[src/rtl/wb_regfile.sv]
// wb_regfile: MEM/WB write-back register file with write-through bypass, last-write record and retire counter
module wb_regfile #(
  parameter int DATA_W = 32,
  parameter int ADDR_W = 5,
  parameter int CNT_W  = 32
) (
  input  logic              clock,
  input  logic              reset,
  input  logic              wb_en,
  input  logic [DATA_W-1:0] d2_WB,
  input  logic [ADDR_W-1:0] rd_WB,
  input  logic [ADDR_W-1:0] rs1,
  input  logic [ADDR_W-1:0] rs2,
  output logic [DATA_W-1:0] rdata1,
  output logic [DATA_W-1:0] rdata2,
  output logic              last_valid,
  output logic [ADDR_W-1:0] last_rd,
  output logic [DATA_W-1:0] last_data,
  output logic [CNT_W-1:0]  retire_count
);
  logic [DATA_W-1:0] regs [2**ADDR_W];
  logic commit;
  assign commit = wb_en && rd_WB != '0;
  always_ff @(posedge clock or posedge reset)
    if (reset) begin
      for (int i = 0; i < 2**ADDR_W; i++) regs[i] <= '0;
      last_valid   <= 1'b0;
      last_rd      <= '0;
      last_data    <= '0;
      retire_count <= '0;
    end else begin
      if (commit) regs[rd_WB] <= d2_WB;
      last_valid <= commit;
      if (commit) begin
        last_rd   <= rd_WB;
        last_data <= d2_WB;
      end
      if (wb_en) retire_count <= retire_count + CNT_W'(1);
    end
  // bypass is gated by wb_en so an undefined d2_WB on idle cycles never reaches the read ports
  assign rdata1 = (reset || rs1 == '0) ? '0 : (wb_en && rd_WB == rs1) ? d2_WB : regs[rs1];
  assign rdata2 = (reset || rs2 == '0) ? '0 : (wb_en && rd_WB == rs2) ? d2_WB : regs[rs2];
endmodule
[config.mk]
export PLATFORM = ihp-sg13g2
export DESIGN_NAME = wb_regfile
export DESIGN_NICKNAME = d
export VERILOG_FILES = /design/src/rtl/wb_regfile.sv
export SDC_FILE = /design/constraint.sdc
export NUM_CORES = 2
export LEC_CHECK = 0
export ABC_AREA = 0
export BUFFER_PORTS_ARGS = -buffer_cell sg13g2_buf_2
export CORE_UTILIZATION = 45
export CTS_CLUSTER_SIZE = 5
export DETAILED_ROUTE_END_ITERATION = 16
export HOLD_SLACK_MARGIN = 0.05
export MAX_ROUTING_LAYER = Metal4
export SLEW_MARGIN = 40
export SYNTH_ARGS = -nofsm -noshare
export SYNTH_HDL_FRONTEND = slang
export SYNTH_SLANG_ARGS = --single-unit
[constraint.sdc]
create_clock -name clock -period 40 [get_ports clock]
set_input_delay 10 -clock clock [delete_from_list [all_inputs] [get_ports clock]]
set_output_delay 10 -clock clock [all_outputs]
set_load 0.03 [all_outputs]
==> run metrics <==
outcome finished with violations; failing checks fanout limit; Fin Hold WS 0.279 ns; count leader, synth mux2_1; H-tree depth 5; Slew @ Worst Pin 1.42 ns; Worst setup EP type output port; total grt overflow 0; Fin. Hold Viols 0; Register Area 0.0520 mm²; GRT Overall Usage 0.184; DRC 0; setup TNS 0 ns; crit path DAT 13.40 ns; Antenna Violating Nets Remaining 0; leading area contributor after synthesis dfrbpq_1; Yosys Warn Count 1; Power Total 3610 µW; Pleak 7.90 µW; CTS max path bufs 4; Fmax achieved 42.7 MHz; synth unique cells 34; Placer Congestion 0.652; DR pass1 iterations 5; DR iter-0 viols 2982; CP required 30.00 ns; Synthesized Nets 4252; Hold/Removal Path Class reg2reg; post-synth top area share 0.500; final setup violation count 0; initial antenna violation count 0; die height 516 µm; max cap viols 0; Avg WL per Cell 58.0 µm; later-pin clock latency in the skew report 0.43 ns; CTS Hold Bufs 0; Slew Limit Fails 0; peak supply drop 648 µV; Port Buffers 183; fraction of layout cells with a size suffix above 1 0.0949; ant diodes 0; Nets 4909; routed wire length 282 mm; Worst R2R Start retire_count[1]$_DFFE_PP0P_; Hold Startpoint retire_count[31]$_DFFE_PP0P_; sequential share of the synthesized area 0.500; worst-path maximum fanout 8; top_reg_cell synth dfrbpq_1; core area 0.229 mm²; Cell Area, Synth 0.104 mm²; clk sinks 1062; CTS tree done; flops & latches, synth 1062; CTS resizes 0; Area Overhead vs Synth 13.6%; number of global-route vias before repair 41900; largest net degree at the start of global routing 17; Die X 516 µm; first-pass GRT wire length 393 mm; R2R cell count 6; reg-to-reg slack, setup 38.39 ns; CP Launch Type primary input; hpwl dp 206 mm; filler instances 11600; Starting Density 0.455; Post-synth top cells mux2_1, dfrbpq_1, mux4_1; kind of critical path in2out; clk_skew 0.00343 ns; Syn Area/Cell 24.8 µm²; CTS clk-pin slew, worst paths 0.02 ns; Slew headroom 0.434; power density over the cells 30.5 mW/mm²; RR Endpoint retire_count[29]$_DFFE_PP0P_; # rows 126; min Tclk post-route 23.40 ns; top cells by area, synth dfrbpq_1, mux2_1, mux4_1, buf_2, o21ai_1; Via density 8.26; tap cells 0; vias 40200; # IOs 184; multi-input logic area 0.0468 mm²; Worst setup startpoint rs1[2]; clock root buffer buf_16; cts bufs inserted 262; Critical Path End rdata1[0]; cell count after synthesis 4202; die area 0.266 mm²; max-fanout violation count 1; Final Cycle Share 0.585; RSZ-0062 raised after global routing no; post-CTS setup buffer count 0
layer usage:
layer | track usage | vias up | wire, µm
Metal2 | 0.300 | 20500 | 132000
Metal4 | 0.00394 | 0 | 12100
Metal5 | - | - | 0
Metal3 | 0.236 | 1358 | 138000
Metal1 | - | 18400 | -
state kept, by name (all words and copies together), names as in the netlist:
signal	count
last_data	32
last_rd	5
last_valid	1
regs	992
retire_count	32
power breakdown:
group	internal, µW	switching [µW]
clock network	991	411
registers	1700	105
logic	230	168
placed cells by master (no fill, tap or decap):
master / Yosys / final
a21o_1: 25 / 25
a21oi_1: 50 / 50
a221oi_1: 92 / 92
a22oi_1: 51 / 51
and2_1: 11 / 11
and2_2: 1 / 1
and3_1: 7 / 7
and4_1: 5 / 5
buf_1: 184 / 721
buf_16: 0 / 273
buf_2: 218 / 183
buf_8: 23 / 1
dfrbpq_1: 1062 / 1062
inv_1: 41 / 41
inv_2: 1 / 1
mux2_1: 1144 / 1144
mux4_1: 424 / 424
nand2_1: 129 / 129
nand2b_1: 63 / 63
nand3_1: 29 / 29
nand3b_1: 5 / 5
nand4_1: 22 / 22
nor2_1: 163 / 163
nor2_2: 2 / 2
nor2b_1: 24 / 24
nor3_1: 43 / 43
nor4_1: 55 / 55
nor4_2: 1 / 1
o21ai_1: 166 / 166
or2_1: 29 / 29
or3_1: 1 / 1
or4_1: 3 / 3
xnor2_1: 28 / 28
xor2_1: 14 / 14
area by class of cell:
type	instances	area share
Sequential cell	1062	0.440
Inverter	42	0.00195
Timing Repair Buffer	904	0.0582
Clock buffer	274	0.105
Multi-Input combinational cell	2587	0.395
worst min path at each step:
| stage | endpoint | slack [ns] | cells after the start |
|---|---|---|---|
| global placement | retire_count[31]$_DFFE_PP0P_ | 0.27 | 1 |
| detailed placement | retire_count[31]$_DFFE_PP0P_ | 0.28 | 1 |
| CTS | retire_count[31]$_DFFE_PP0P_ | 0.28 | 1 |
| global route | retire_count[31]$_DFFE_PP0P_ | 0.29 | 1 |
| floorplan | regs[112]$_DFFE_PP0P_ | 0.27 | 2 |
| finish | retire_count[31]$_DFFE_PP0P_ | 0.28 | 1 |
through the flow:
stage	worst slack [ns]	utilization	instance area, µm²	std cells
6_report	16.60	0.517	118000	4869
5_1_grt	16.42	0.517	118000	4869
4_1_cts	16.64	0.517	118000	4869
3_5_place_dp	16.63	0.463	106000	4595
3_3_place_gp	16.63	0.463	106000	4595
2_1_floorplan	2.14	-	104000	4202
worst max-delay path, cell delays in order:
cell and delay, ns:
buf_2 0.16, buf_1 0.27, buf_1 0.33, buf_1 0.25, buf_1 0.27, buf_1 0.28
buf_1 0.31, buf_1 0.30, buf_1 0.34, mux4_1 0.25, nor2_1 0.05, nor4_1 0.18
o21ai_1 0.08, o21ai_1 0.16, buf_2 0.16
kinds of logic (layout without fill, tap and decap cells):
family                 after synthesis  after routing  share of synthesized area
AND/OR/NAND/NOR                    593            593                     0.0490
AO/OA/AOI/OAI                      384            384                     0.0400
multiplexers                      1568           1568                      0.354
flip-flops                        1062           1062                      0.500
buffers and inverters              553           1220                     0.0512
XOR/XNOR                            42             42                    0.00585
No activity file was read; power rests on OpenSTA's default activity.
